<file path="src/rtl/data_bus_arbiter.sv">
// Two-master round-robin arbiter for the memory controller's data port.
// One transaction in flight: IDLE -> ISSUE -> WAIT -> RESP, with exception abort and timeout.
module data_bus_arbiter #(
  parameter int TIMEOUT = 16
) (
  input  logic        clk,
  input  logic        reset,

  input  logic        m0_req,
  input  logic [31:0] m0_addr,
  input  logic        m0_we,
  input  logic [1:0]  m0_wsize,
  input  logic [31:0] m0_wdata,
  output logic        m0_gnt,
  output logic        m0_done,
  output logic [31:0] m0_rdata,
  output logic [2:0]  m0_err,

  input  logic        m1_req,
  input  logic [31:0] m1_addr,
  input  logic        m1_we,
  input  logic [1:0]  m1_wsize,
  input  logic [31:0] m1_wdata,
  output logic        m1_gnt,
  output logic        m1_done,
  output logic [31:0] m1_rdata,
  output logic [2:0]  m1_err,

  output logic [31:0] bus_addr,
  output logic        bus_we,
  output logic [1:0]  bus_wsize,
  output logic [31:0] bus_wdata,
  output logic        bus_valid,
  input  logic [31:0] bus_rdata,
  input  logic        bus_ready,
  input  logic [1:0]  bus_exc
);

  localparam int CW = $clog2(TIMEOUT + 1);

  typedef enum logic [1:0] {IDLE, ISSUE, WAIT, RESP} state_t;

  state_t        state, state_nxt;
  logic          owner;      // master owning the in-flight transaction
  logic          last_srv;   // master granted most recently
  logic [31:0]   lat_addr, lat_wdata;
  logic          lat_we;
  logic [1:0]    lat_wsize;
  logic [CW-1:0] cnt;

  logic          any_req, pick;
  logic          res_load;
  logic [31:0]   res_rdata;
  logic [2:0]    res_err;

  // NOTE: every signal written here gets a default first so no path leaves it unassigned
  // (which would infer a latch); blocking '=' is correct in combinational logic.
  always_comb begin
    state_nxt = state;
    any_req   = m0_req | m1_req;
    pick      = (m0_req && m1_req) ? ~last_srv : m1_req;
    res_load  = 1'b0;
    res_rdata = '0;
    res_err   = '0;
    m0_gnt    = 1'b0;
    m1_gnt    = 1'b0;
    m0_done   = 1'b0;
    m1_done   = 1'b0;
    bus_valid = 1'b0;

    case (state)
      IDLE: begin
        if (any_req) begin
          state_nxt = ISSUE;
          m0_gnt    = ~reset & ~pick;
          m1_gnt    = ~reset & pick;
        end
      end
      ISSUE: begin
        // Exceptions and the no-access window resolve here without touching a device.
        if (bus_exc != 2'b00) begin
          state_nxt = RESP;
          res_load  = 1'b1;
          res_err   = {1'b0, bus_exc};
        end else if (lat_wsize == 2'b11) begin
          state_nxt = RESP;
          res_load  = 1'b1;
        end else begin
          state_nxt = WAIT;
        end
      end
      WAIT: begin
        bus_valid = 1'b1;
        if (bus_ready) begin
          state_nxt = RESP;
          res_load  = 1'b1;
          res_rdata = lat_we ? 32'h0 : bus_rdata;
        end else if (cnt == CW'(TIMEOUT - 1)) begin
          state_nxt = RESP;
          res_load  = 1'b1;
          res_err   = 3'b100;
        end
      end
      RESP: begin
        state_nxt = IDLE;
        m0_done   = ~reset & ~owner;
        m1_done   = ~reset & owner;
      end
      default: state_nxt = IDLE;
    endcase
  end

  // NOTE: sequential state uses non-blocking '<=' so every register samples pre-edge values.
  always_ff @(posedge clk) begin
    if (reset) state <= IDLE;
    else       state <= state_nxt;
  end

  always_ff @(posedge clk) begin
    if (reset) begin
      owner     <= 1'b0;
      last_srv  <= 1'b1;
      lat_addr  <= '0;
      lat_we    <= 1'b0;
      lat_wsize <= 2'b11;
      lat_wdata <= '0;
      cnt       <= '0;
      m0_rdata  <= '0;
      m0_err    <= '0;
      m1_rdata  <= '0;
      m1_err    <= '0;
    end else begin
      if (state == IDLE && any_req) begin
        owner     <= pick;
        last_srv  <= pick;
        lat_addr  <= pick ? m1_addr  : m0_addr;
        lat_we    <= pick ? m1_we    : m0_we;
        lat_wsize <= pick ? m1_wsize : m0_wsize;
        lat_wdata <= pick ? m1_wdata : m0_wdata;
      end

      if (state == ISSUE)
        cnt <= '0;
      else if (state == WAIT && state_nxt == WAIT)
        cnt <= cnt + CW'(1);

      // Result lands in the owner's registers on entry to RESP, so it is valid with done.
      if (res_load) begin
        if (owner) begin
          m1_rdata <= res_rdata;
          m1_err   <= res_err;
        end else begin
          m0_rdata <= res_rdata;
          m0_err   <= res_err;
        end
      end
    end
  end

  assign bus_addr  = lat_addr;
  assign bus_we    = lat_we;
  assign bus_wsize = lat_wsize;
  assign bus_wdata = lat_wdata;

endmodule
</file>
<file path="config.mk">
export PLATFORM = asap7
export DESIGN_NAME = data_bus_arbiter
export DESIGN_NICKNAME = d
export VERILOG_FILES = /design/src/rtl/data_bus_arbiter.sv
export SDC_FILE = /design/constraint.sdc
export NUM_CORES = 1
export LEC_CHECK = 0
export ABC_CLOCK_PERIOD_IN_PS = 230
export BUFFER_PORTS_ARGS = -buffer_cell BUFx2_ASAP7_75t_R
export CAP_MARGIN = 15
export CORE_AREA = 1 1 20.3 20.5
export CORNER = BC
export CTS_CLUSTER_SIZE = 8
export DETAILED_ROUTE_END_ITERATION = 16
export DIE_AREA = 0 0 21.3 21.5
export GPL_TIMING_DRIVEN = 0
export PLACE_DENSITY = 0.46
export SLEW_MARGIN = 20
export SYNTH_ARGS = -nofsm -noshare
export SYNTH_HDL_FRONTEND = slang
export SYNTH_SLANG_ARGS = --single-unit
</file>
<file path="constraint.sdc">
# times in ps, capacitances in fF
create_clock -name clk -period 230 [get_ports clk]
set_input_delay 57.5 -clock clk [delete_from_list [all_inputs] [get_ports clk]]
set_output_delay 57.5 -clock clk [all_outputs]
set_load 1 [all_outputs]
</file>
# Yosys cells after proc, flatten, opt, wreduce, memory -nomap -nowiden
# Cells that the tools add are included.
# op_classes
n_eq_ne	6
n_mux	30
n_addsub	1
bitwise_logic	9
n_reduce_logical	8
# op_table
op	count
$mux W32	5
$mux W1	15
$mux W2	5
$eq A2 B2 Y1 const B	4
$pmux W2 S4	1
$mux W3	2
$pmux W3 S2	1
$add A5 B1 Y5 const B	1
$eq A5 B4 Y1 const B	1
$and A1 B1 Y1	4
$not A1 Y1	4
$reduce_and A2 Y1	2
$logic_and A1 B1 Y1	3
$eq A2 B1 Y1 const B	1
$logic_not A2 Y1	1
$pmux W1 S2	1
$reduce_bool A2 Y1	1
$reduce_or A2 Y1	1
$or A1 B1 Y1	1
# word_totals
elab_cells	66
input_bits	173
regBits	146

# Longest topological paths before layout
# Gate-level depths: netlist of the first run.
# logic_depth
ltp_word	6
ltp_mapped	8
ltp_nobuf	6

# Worst setup path after synthesis of the first run
# Ideal clock, no wire load.
# synth_path
path_kind	flip-flop to output port
startpoint	reg state[1]
endpoint	out m1_gnt
required_time_ps	172.5
arrival_ps	146.6
path_stages_with_launch	6
path_slack_ps	25.9
path_buffers	2
path_cell_list	DFFHQNx1 -> AND2x4 -> OA211x2 -> BUFx6f -> AND2x4 -> BUFx12f
# synth_between
elab_chain_cells	2
# synth_rtl
element	line	text
start, declared	43	state_t state, state_nxt;
start signal, assigned	116	else state <= state_nxt;
$logic_not A2 Y1	71	case (state)
$mux W1	71	
end, declared	24	output logic m1_gnt,
# No other way between the ends.

# Final worst setup path of the first run
# Ends and elaborated chain as after synthesis.

==> run summary, run 1 <==
area post-placement: 118 um^2
critical path data required time: 173 ps
complex-gate fraction of the synthesized area: 25.0%
Hold Crit Depth: 2
endpoints failing hold: 0
Worst-Skew Late Latency: 64 ps
Final Cell Area: 126 um^2
WL/cell: 2.45 um
pre-CTS WS: -24.6 ps
leak pwr: 0.0781 uW
Worst Tran Pin Value: 72.7 ps
synthesized area: 91.2 um^2
Final WS setup: -10.6 ps
most frequent cells after synthesis: DFFHQNx1 (146), INVx1 (146), OAI21x1 (67), OR3x1 (67), AO222x2 (49)
Peak VDD IR: 7110 uV
status: complete, but fails checks
Vias/cell: 6.40
RD Place Congestion: 0.555
failing checks: negative setup slack
Nets: 1183
hpwl dp: 2.28 mm
Antenna Cells: 0
biggest area consumer among synthesized cells: DFFHQNx1
crit share post-route: 105%
Crit. End Element: primary output
CTS tree: done
vias in the first global route: 7290
Tot Pwr: 2910 uW
Ports: 315
Vias: 7451
Synthesized Nets: 841
crit-path max FO: 3
share of cells above drive strength 1: 48.1%
clock skew: 4.03 ps
global-route wire length before repair: 4.12 mm
Pwr per Cell Area: 23100 nW/um^2
WP data arrival: 183 ps
fillers: 1829
startpoint types: register
final setup vio count: 4
Max-cap violations: 0
syn_area_per_cell: 0.137 um^2
Seq/Total Area, Yosys: 46.7%
Final Max Tran Viols: 0
DIE WIDTH: 21.3 um
Residual DRC: 0
Routed Antenna Nets: 0
synthesized flop and latch total: 146
row cnt: 71
Starting Density: 24.8%
synth top area cells: DFFHQNx1 (47%), AO222x2 (9.4%), OAI21x1 (8.6%)
Iter 0 DRT Violations: 123
RSZ-0062 raised after global routing: yes
max-slew headroom at the worst pin: 77.3%
DIE HEIGHT: 21.5 um
port buffer count: 314
clk sinks: 146
Period minus WS final: 241 ps
FF-to-FF path depth: 7
dominant synthesized flop cell: DFFHQNx1
H-tree Lvls: 4
Hold Crit Class: in -> reg
main combinational cell family by area after synthesis: compound AO/OA/AOI/OAI gates
Netlist cell types: 30
largest net degree at the start of global routing: 20
core box area: 369 um^2
area share of fa/ha/maj cells after synthesis: 0%
Pre-antenna DRT Iters: 4
ys async rst share: 0%
root buf cell: BUFx4
total CTS buffers: 17
cells after synthesis: 668
Area Growth Syn to Fin: 37.9%
DRT Wirelength: 2.86 mm
xor/xnor cell area share of the yosys netlist: 0.176%
clock tree buffer depth: 2
clock slew at reported path FFs: 14 ps
die area: 458 um^2
simple-gate area share of the yosys netlist: 15.7%
Ys Warns: 1
grt total ovfl: 0
Post-CTS Hold Fix Bufs: 0
top cell type's share of synthesized area: 46.7%
GRT Overall Usage: 7.44%
Crit Path Category: reg -> out
FMAX: 4.16 GHz
==> critical path, stage by stage (launching register included) <==
cell,delay (ps)
DFFHQNx2,43
AND2x4,17
OA211x2,29
AND2x4,17
BUFx6f,12
==> registers in the layout, indices dropped and copies added, names as in the netlist, 2 cells and up <==
name,cells
bus_addr,32
bus_wdata,32
m0_rdata,32
m1_rdata,32
cnt,5
m0_err,3
m1_err,3
bus_wsize,2
state,2
==> cell families (layout without fill, tap and decap cells) <==
group,Yosys count,in the layout
buffers and inverters,198,553
AO/OA/AOI/OAI,169,169
AND/OR/NAND/NOR,154,154
flip-flops,146,146
XOR/XNOR,1,1
==> cells in the final DEF, fill, tap and decap left out, types with 3 or more instances in the layout <==
cell,n
BUFx2,336
INVx1,145
DFFHQNx1,144
OAI21x1,67
OR3x1,67
AO222x2,49
NAND2x1,34
AO22x1,32
BUFx3,25
AND2x2,18
BUFx10,16
AO21x1,10
AND3x1,9
BUFx6f,8
NOR3x1,7
BUFx12,6
BUFx4f,5
OR4x1,4
AO221x1,4
INVx3,3
NAND2x2,3
AND2x4,3
AND4x1,3
NOR2x1,3
OA21x2,3
BUFx24,3
==> path summary, 6_finish.rpt <==
kind	slack (ps)	end	start
max reg2reg	25	bus_wdata[7]	state[1]
min	6	bus_wdata[15]	m0_wdata[15]
max	-11	m1_gnt	state[1]
min reg2reg	37	cnt[3]	cnt[3]
==> metal layers <==
| layer | track usage [%] | routed length, um | vias up |
|---|---|---|---|
| M2 | 15.9 | 1120 | 3808 |
| M5 | 3.05 | 165 | 0 |
| M6 | 0 | 0 | 0 |
| M3 | 12.0 | 1100 | 530 |
| M7 | 0 | 0 | - |
| M1 | - | - | 2961 |
| M4 | 6.21 | 469 | 152 |
==> metrics by stage <==
stage	instances	utilization, %	hold slack [ps]	setup TNS, ps
after floorplan	668	-	35.0	0
after global routing	1165	34.2	2.17	-59.5
final	1165	34.2	6.21	-16.1
after global placement	1124	32.1	36.5	-61.9
after CTS	1163	34.1	2.85	-67.8
after detailed placement	1124	32.1	36.3	-63.7
==> final cells by class <==
class | count | area, um^2 | share of cell area (%)
tap | 142 | 4.14 | 3.29
buffer | 45 | 4.10 | 3.26
sequential | 146 | 42.6 | 33.9
multi-input combinational | 324 | 37.6 | 29.9
timing repair buffer | 328 | 24.3 | 19.3
clock inverter | 5 | 0.481 | 0.382
inverter | 148 | 6.53 | 5.19
clock buffer | 27 | 6.15 | 4.89
==> report_power, final <==
group	internal, uW	total [uW]	switching, uW
logic	300	605	306
registers	1080	1110	25.4
clock network	779	1190	416
==> timing repair <==
| action | in CTS | in global routing |
|---|---|---|
| cloned | 0 | 0 |
| gates resized for setup | 12 | 0 |
| endpoints found under the setup margin | 5 | 5 |
| pin swaps | 5 | 2 |
| setup buffers | 11 | 3 |
Power figures use the tool's default switching activity.
==> run 2: changes to the inputs <==
--- a/config.mk
+++ b/config.mk
@@ -15,6 +15,7 @@
 export DIE_AREA = 0 0 21.3 21.5
 export GPL_TIMING_DRIVEN = 0
 export PLACE_DENSITY = 0.46
+export SKIP_LAST_GASP = 1
 export SLEW_MARGIN = 20
 export SYNTH_ARGS = -nofsm -noshare
 export SYNTH_HDL_FRONTEND = slang
==> constraint.sdc (replaced) <==
# times in ps, capacitances in fF
create_clock -name clk -period 230 [get_ports clk]
set_input_delay 23 -clock clk [delete_from_list [all_inputs] [get_ports clk]]
set_output_delay 23 -clock clk [all_outputs]
set_load 1 [all_outputs]
==> run summary, run 2 (synthesis gave the netlist of run 1 again) <==
RD Place Congestion: 0.555
Nets: 1563
Peak VDD IR: 7730 uV
DIE HEIGHT: 21.5 um
die area: 458 um^2
hpwl dp: 2.28 mm
clock skew: 4.45 ps
Area Growth Syn to Fin: 68.1%
share of cells above drive strength 1: 62.0%
Starting Density: 24.8%
Storage cell area: 42.6 um^2
global-route wire length before repair: 4.39 mm
RSZ-0062 raised after global routing: no
critical path data required time: 288 ps
Max-cap violations: 0
clk sinks: 146
Vias/cell: 5.90
commonest non-fill, non-tap cells in the layout: BUFx2 (721), INVx1 (145), DFFHQNx1 (145)
leak pwr: 0.0954 uW
Residual DRC: 0
total CTS buffers: 17
Period minus WS final: 220 ps
CTS tree: done
root buf cell: BUFx4
WP data arrival: 278 ps
non-filler cells, final: 1545
hold slack final: 3.31 ps
grt total ovfl: 0
crit share post-route: 95.5%
FMAX: 4.55 GHz
Worst Tran Pin Value: 49.8 ps
Crit. End Element: register
Vias: 9116
core box area: 369 um^2
Antenna Cells: 0
largest net degree at the start of global routing: 17
row cnt: 71
endpoints failing hold: 0
H-tree Lvls: 4
Routed Antenna Nets: 0
max-slew headroom at the worst pin: 84.4%
Crit Path Category: reg -> reg
clock tree buffer depth: 2
Final Max Tran Viols: 0
Multi-input gate area: 37.5 um^2
Pwr per Cell Area: 20300 nW/um^2
Pre-antenna DRT Iters: 4
Ports: 315
vias in the first global route: 8295
Iter 0 DRT Violations: 154
port buffer count: 314
fillers: 1850
startpoint types: register
crit-path max FO: 10
Sum Neg Setup Slack: 0 ps
commonest non-fill, non-tap cell in the layout: BUFx2
GRT Overall Usage: 7.77%
WL/cell: 2.01 um
Hold Crit Class: in -> reg
Worst-Skew Late Latency: 64 ps
final setup vio count: 0
DIE WIDTH: 21.3 um
clock slew at reported path FFs: 12 ps
status: finished clean
DRT Wirelength: 3.11 mm
cell count after placement: 1124
run 2: power by group:
part	leakage, uW	switching, uW	internal, uW
Sequential	0.0239	26.7	1080
Combinational	0.0651	356	448
Clock	0.00637	419	779
run 2: final timing paths:
check	startpoint	endpoint	slack, ps	cells past startpoint
max	state[0]	bus_wdata[7]	10	9
min	bus_rdata[3]	m0_rdata[3]	3	5
max reg2reg	state[0]	bus_wdata[7]	10	9
min reg2reg	cnt[3]	cnt[3]	37	1
run 2: stage by stage:
stage | setup WS [ps] | cell area, um^2 | total power (uW) | util, %
CTS | 0.255 | 142 | 3040 | 38.5
floorplan | 35.7 | 91.2 | 1520 | -
global route | 2.26 | 153 | 3200 | 41.6
global placement | 18.0 | 118 | 1730 | 32.1
detailed placement | 17.6 | 118 | 1730 | 32.1
finish | 10.4 | 153 | 3110 | 41.6
run 2: cell type report:
| type | count | area share, % |
|---|---|---|
| Clock inverter | 5 | 0.314 |
| Tap cell | 142 | 2.70 |
| Buffer | 47 | 2.83 |
| Inverter | 148 | 4.25 |
| Multi-Input combinational cell | 324 | 24.5 |
| Clock buffer | 27 | 4.01 |
| Sequential cell | 146 | 27.8 |
| Timing Repair Buffer | 706 | 33.7 |
run 2: worst max-delay path, stage by stage, from the launching register on:
cell      delay (ps)
DFFHQNx1          37
BUFx6f            15
AND2x4            14
OA211x2           31
AND2x4            18
BUFx3             14
BUFx3             18
BUFx6f            17
AO222x2           31
BUFx2             14
run 2: repair_timing:
item	in CTS	in global routing
setup buffers	4	5
endpoints found under the hold margin	138	66
hold buffers	233	150
gates resized for setup	5	2
endpoints found under the setup margin	2	4
pin swaps	2	0
run 2: metal layers:
layer  share of wire [%]  GRT usage, %  routed length [um]  vias to the layer above
M4                    13          5.66                 417                      144
M6                     0             0                   0                        0
M3                    44          13.8                1350                      583
M7                     0             0                   0                        -
M2                    39          16.4                1200                     4668
M5                   4.3          2.67                 132                        0
M1                     -             -                   -                     3721
==> run 3: changes to the inputs <==
--- a/config.mk
+++ b/config.mk
@@ -5,16 +5,17 @@
 export SDC_FILE = /design/constraint.sdc
 export NUM_CORES = 1
 export LEC_CHECK = 0
+export ABC_AREA = 1
 export ABC_CLOCK_PERIOD_IN_PS = 230
 export BUFFER_PORTS_ARGS = -buffer_cell BUFx2_ASAP7_75t_R
 export CAP_MARGIN = 15
-export CORE_AREA = 1 1 20.3 20.5
+export CORE_AREA = 1 1 21.6 21.8
 export CORNER = BC
 export CTS_CLUSTER_SIZE = 8
 export DETAILED_ROUTE_END_ITERATION = 16
-export DIE_AREA = 0 0 21.3 21.5
+export DIE_AREA = 0 0 22.6 22.8
 export GPL_TIMING_DRIVEN = 0
-export PLACE_DENSITY = 0.46
+export PLACE_DENSITY = 0.45
 export SKIP_LAST_GASP = 1
 export SLEW_MARGIN = 20
 export SYNTH_ARGS = -nofsm -noshare
==> run summary, run 3 <==
status: finished clean
Pre-antenna DRT Iters: 4
grt total ovfl: 0
RSZ-0062 raised after global routing: no
biggest area consumer among synthesized cells: DFFHQNx1
fillers: 2227
total CTS buffers: 17
crit share post-route: 95.1%
dominant synthesized flop cell: DFFHQNx1
Peak VDD IR: 8060 uV
crit-path max FO: 10
vias in the first global route: 9520
Residual DRC: 0
Starting Density: 24.7%
Ys Warns: 1
DIE HEIGHT: 22.8 um
Antenna Cells: 0
final setup vio count: 0
Routed Antenna Nets: 0
WP data arrival: 270 ps
DR WL M3: 1.50 mm
non-filler cells, final: 1725
FMAX: 4.57 GHz
Sum Neg Setup Slack: 0 ps
leak pwr: 0.101 uW
Period minus WS final: 219 ps
Hold Crit Class: in -> reg
clock slew at reported path FFs: 14 ps
top cell type's share of synthesized area: 40.9%
ys async rst share: 0%
wl on M2: 1.38 mm
RD Place Congestion: 0.552
Worst-Skew Late Latency: 65 ps
DIE WIDTH: 22.6 um
startpoint types: register
Crit Path Category: reg -> reg
global-route wire length before repair: 5.10 mm
Vias/cell: 5.70
synth top area cells: DFFHQNx1 (41%), NOR2x1 (10%), INVx1 (6.6%)
syn_area_per_cell: 0.121 um^2
Seq/Total Area, Yosys: 40.9%
root buf cell: BUFx4
core box area: 422 um^2
Area Growth Syn to Fin: 58.1%
Crit. End Element: register
clk sinks: 146
endpoints failing hold: 0
Multi-input gate area: 50.3 um^2
Iter 0 DRT Violations: 98
Final Cell Area: 165 um^2
most frequent cell after synthesis: INVx1
die area: 515 um^2
GRT Overall Usage: 7.99%
row cnt: 76
clock tree buffer depth: 2
Ports: 315
Tot Pwr: 3360 uW
WL/cell: 1.98 um
max-slew headroom at the worst pin: 78.7%
most frequent cells after synthesis: INVx1 (157), DFFHQNx1 (146), NOR2x1 (119)
Vias: 9825
cell count after placement: 1324
Netlist cell types: 26
synthesized flop and latch total: 146
largest net degree at the start of global routing: 17
M4 wire length: 369 um
Final Max Tran Viols: 0
area post-placement: 131 um^2
Storage cell area: 42.6 um^2
cells after synthesis: 859
synthesized area: 104 um^2
Nets: 1733
commonest non-fill, non-tap cells in the layout: BUFx2 (712), INVx1 (157), DFFHQNx1 (145)
DRT Wirelength: 3.42 mm
CTS tree: done
Synthesized Nets: 1032
hpwl dp: 2.56 mm
commonest non-fill, non-tap cell in the layout: BUFx2
critical path data required time: 281 ps
Pwr per Cell Area: 20400 nW/um^2
clock skew: 4.23 ps
share of cells above drive strength 1: 54.5%
Max-cap violations: 0
H-tree Lvls: 4
uppermost routed layer: M5
hold slack final: 3.23 ps
port buffer count: 313
Worst Tran Pin Value: 68.1 ps
[run 3: cell count changes after synthesis, moves of 8 or more]
cell	change
AO21x1	+36
AOI22x1	+17
AND2x2	+26
OA21x2	+27
AO222x2	-49
OAI22x1	+8
NAND2x1	+26
AOI21x1	+31
OAI21x1	-9
BUFx2	+14
NOR2x1	+116
INVx1	+11
OR3x1	-67
AND3x1	+32
[run 3: timing repair]
item | 4_1_cts | 5_1_grt
gates cloned | 0 | 0
pin swaps | 4 | 1
setup buffers | 8 | 1
hold buffers | 274 | 86
setup endpoints to repair | 3 | 2
endpoints found under the hold margin | 141 | 83
resized for setup | 9 | 1
[run 3: path summary, 6_finish.rpt]
check | slack [ps] | start | to | cells after the start
setup / recovery | 11 | state[0] | m0_rdata[5] | 9
setup reg to reg | 11 | state[0] | m0_rdata[5] | 9
hold reg to reg | 37 | cnt[3] | cnt[3] | 1
hold / removal | 3 | bus_rdata[6] | m0_rdata[6] | 5
[run 3: worst max-delay path: stages (launching register included)]
cell and delay, ps:
DFFHQNx1 44, BUFx3 20, INVx3 9, AND2x4 15, OA21x2 21, INVx2 10, AOI21x1 33, BUFx6f 26
NAND2x1 10, AOI21x1 9
[run 3: kinds of logic after synthesis]
| group | Yosys count | share of synthesized area, % |
|---|---|---|
| AND/OR/NAND/NOR | 278 | 23.8 |
| AO/OA/AOI/OAI | 222 | 24.3 |
| buffers and inverters | 213 | 11.0 |
| flip-flops | 146 | 40.9 |
[run 3: metrics by stage]
stage                     setup slack (ps)  utilization, %
after CTS                             5.87            37.5
after detailed placement              7.88            31.1
after global routing                 0.799            39.0
final                                 11.3            39.0
after global placement                7.24            31.1
after floorplan                       31.3               -
[run 3: cell type report]
cell class                 count  area share (%)
clock buffer                  29            3.32
inverter                     161            4.33
buffer                        52            2.70
timing repair buffer         682            30.3
multi-input combinational    500            30.6
sequential                   146            25.9
tap                          152            2.69
clock inverter                 3           0.177
[run 3: layer usage]
layer	vias up	track usage, %
M4	164	4.96
M1	4106	-
M2	5043	16.9
M5	0	3.12
M3	512	14.6
M7	-	0
M6	0	0
[run 3: report_power, final]
group / leakage (uW) / total [uW] / switching [uW] / internal [uW]
Combinational: 0.0720 / 1100 / 548 / 552
Sequential: 0.0238 / 1190 / 46.2 / 1140
Clock: 0.00533 / 1070 / 409 / 658
Total: 0.101 / 3360 / 1000 / 2350
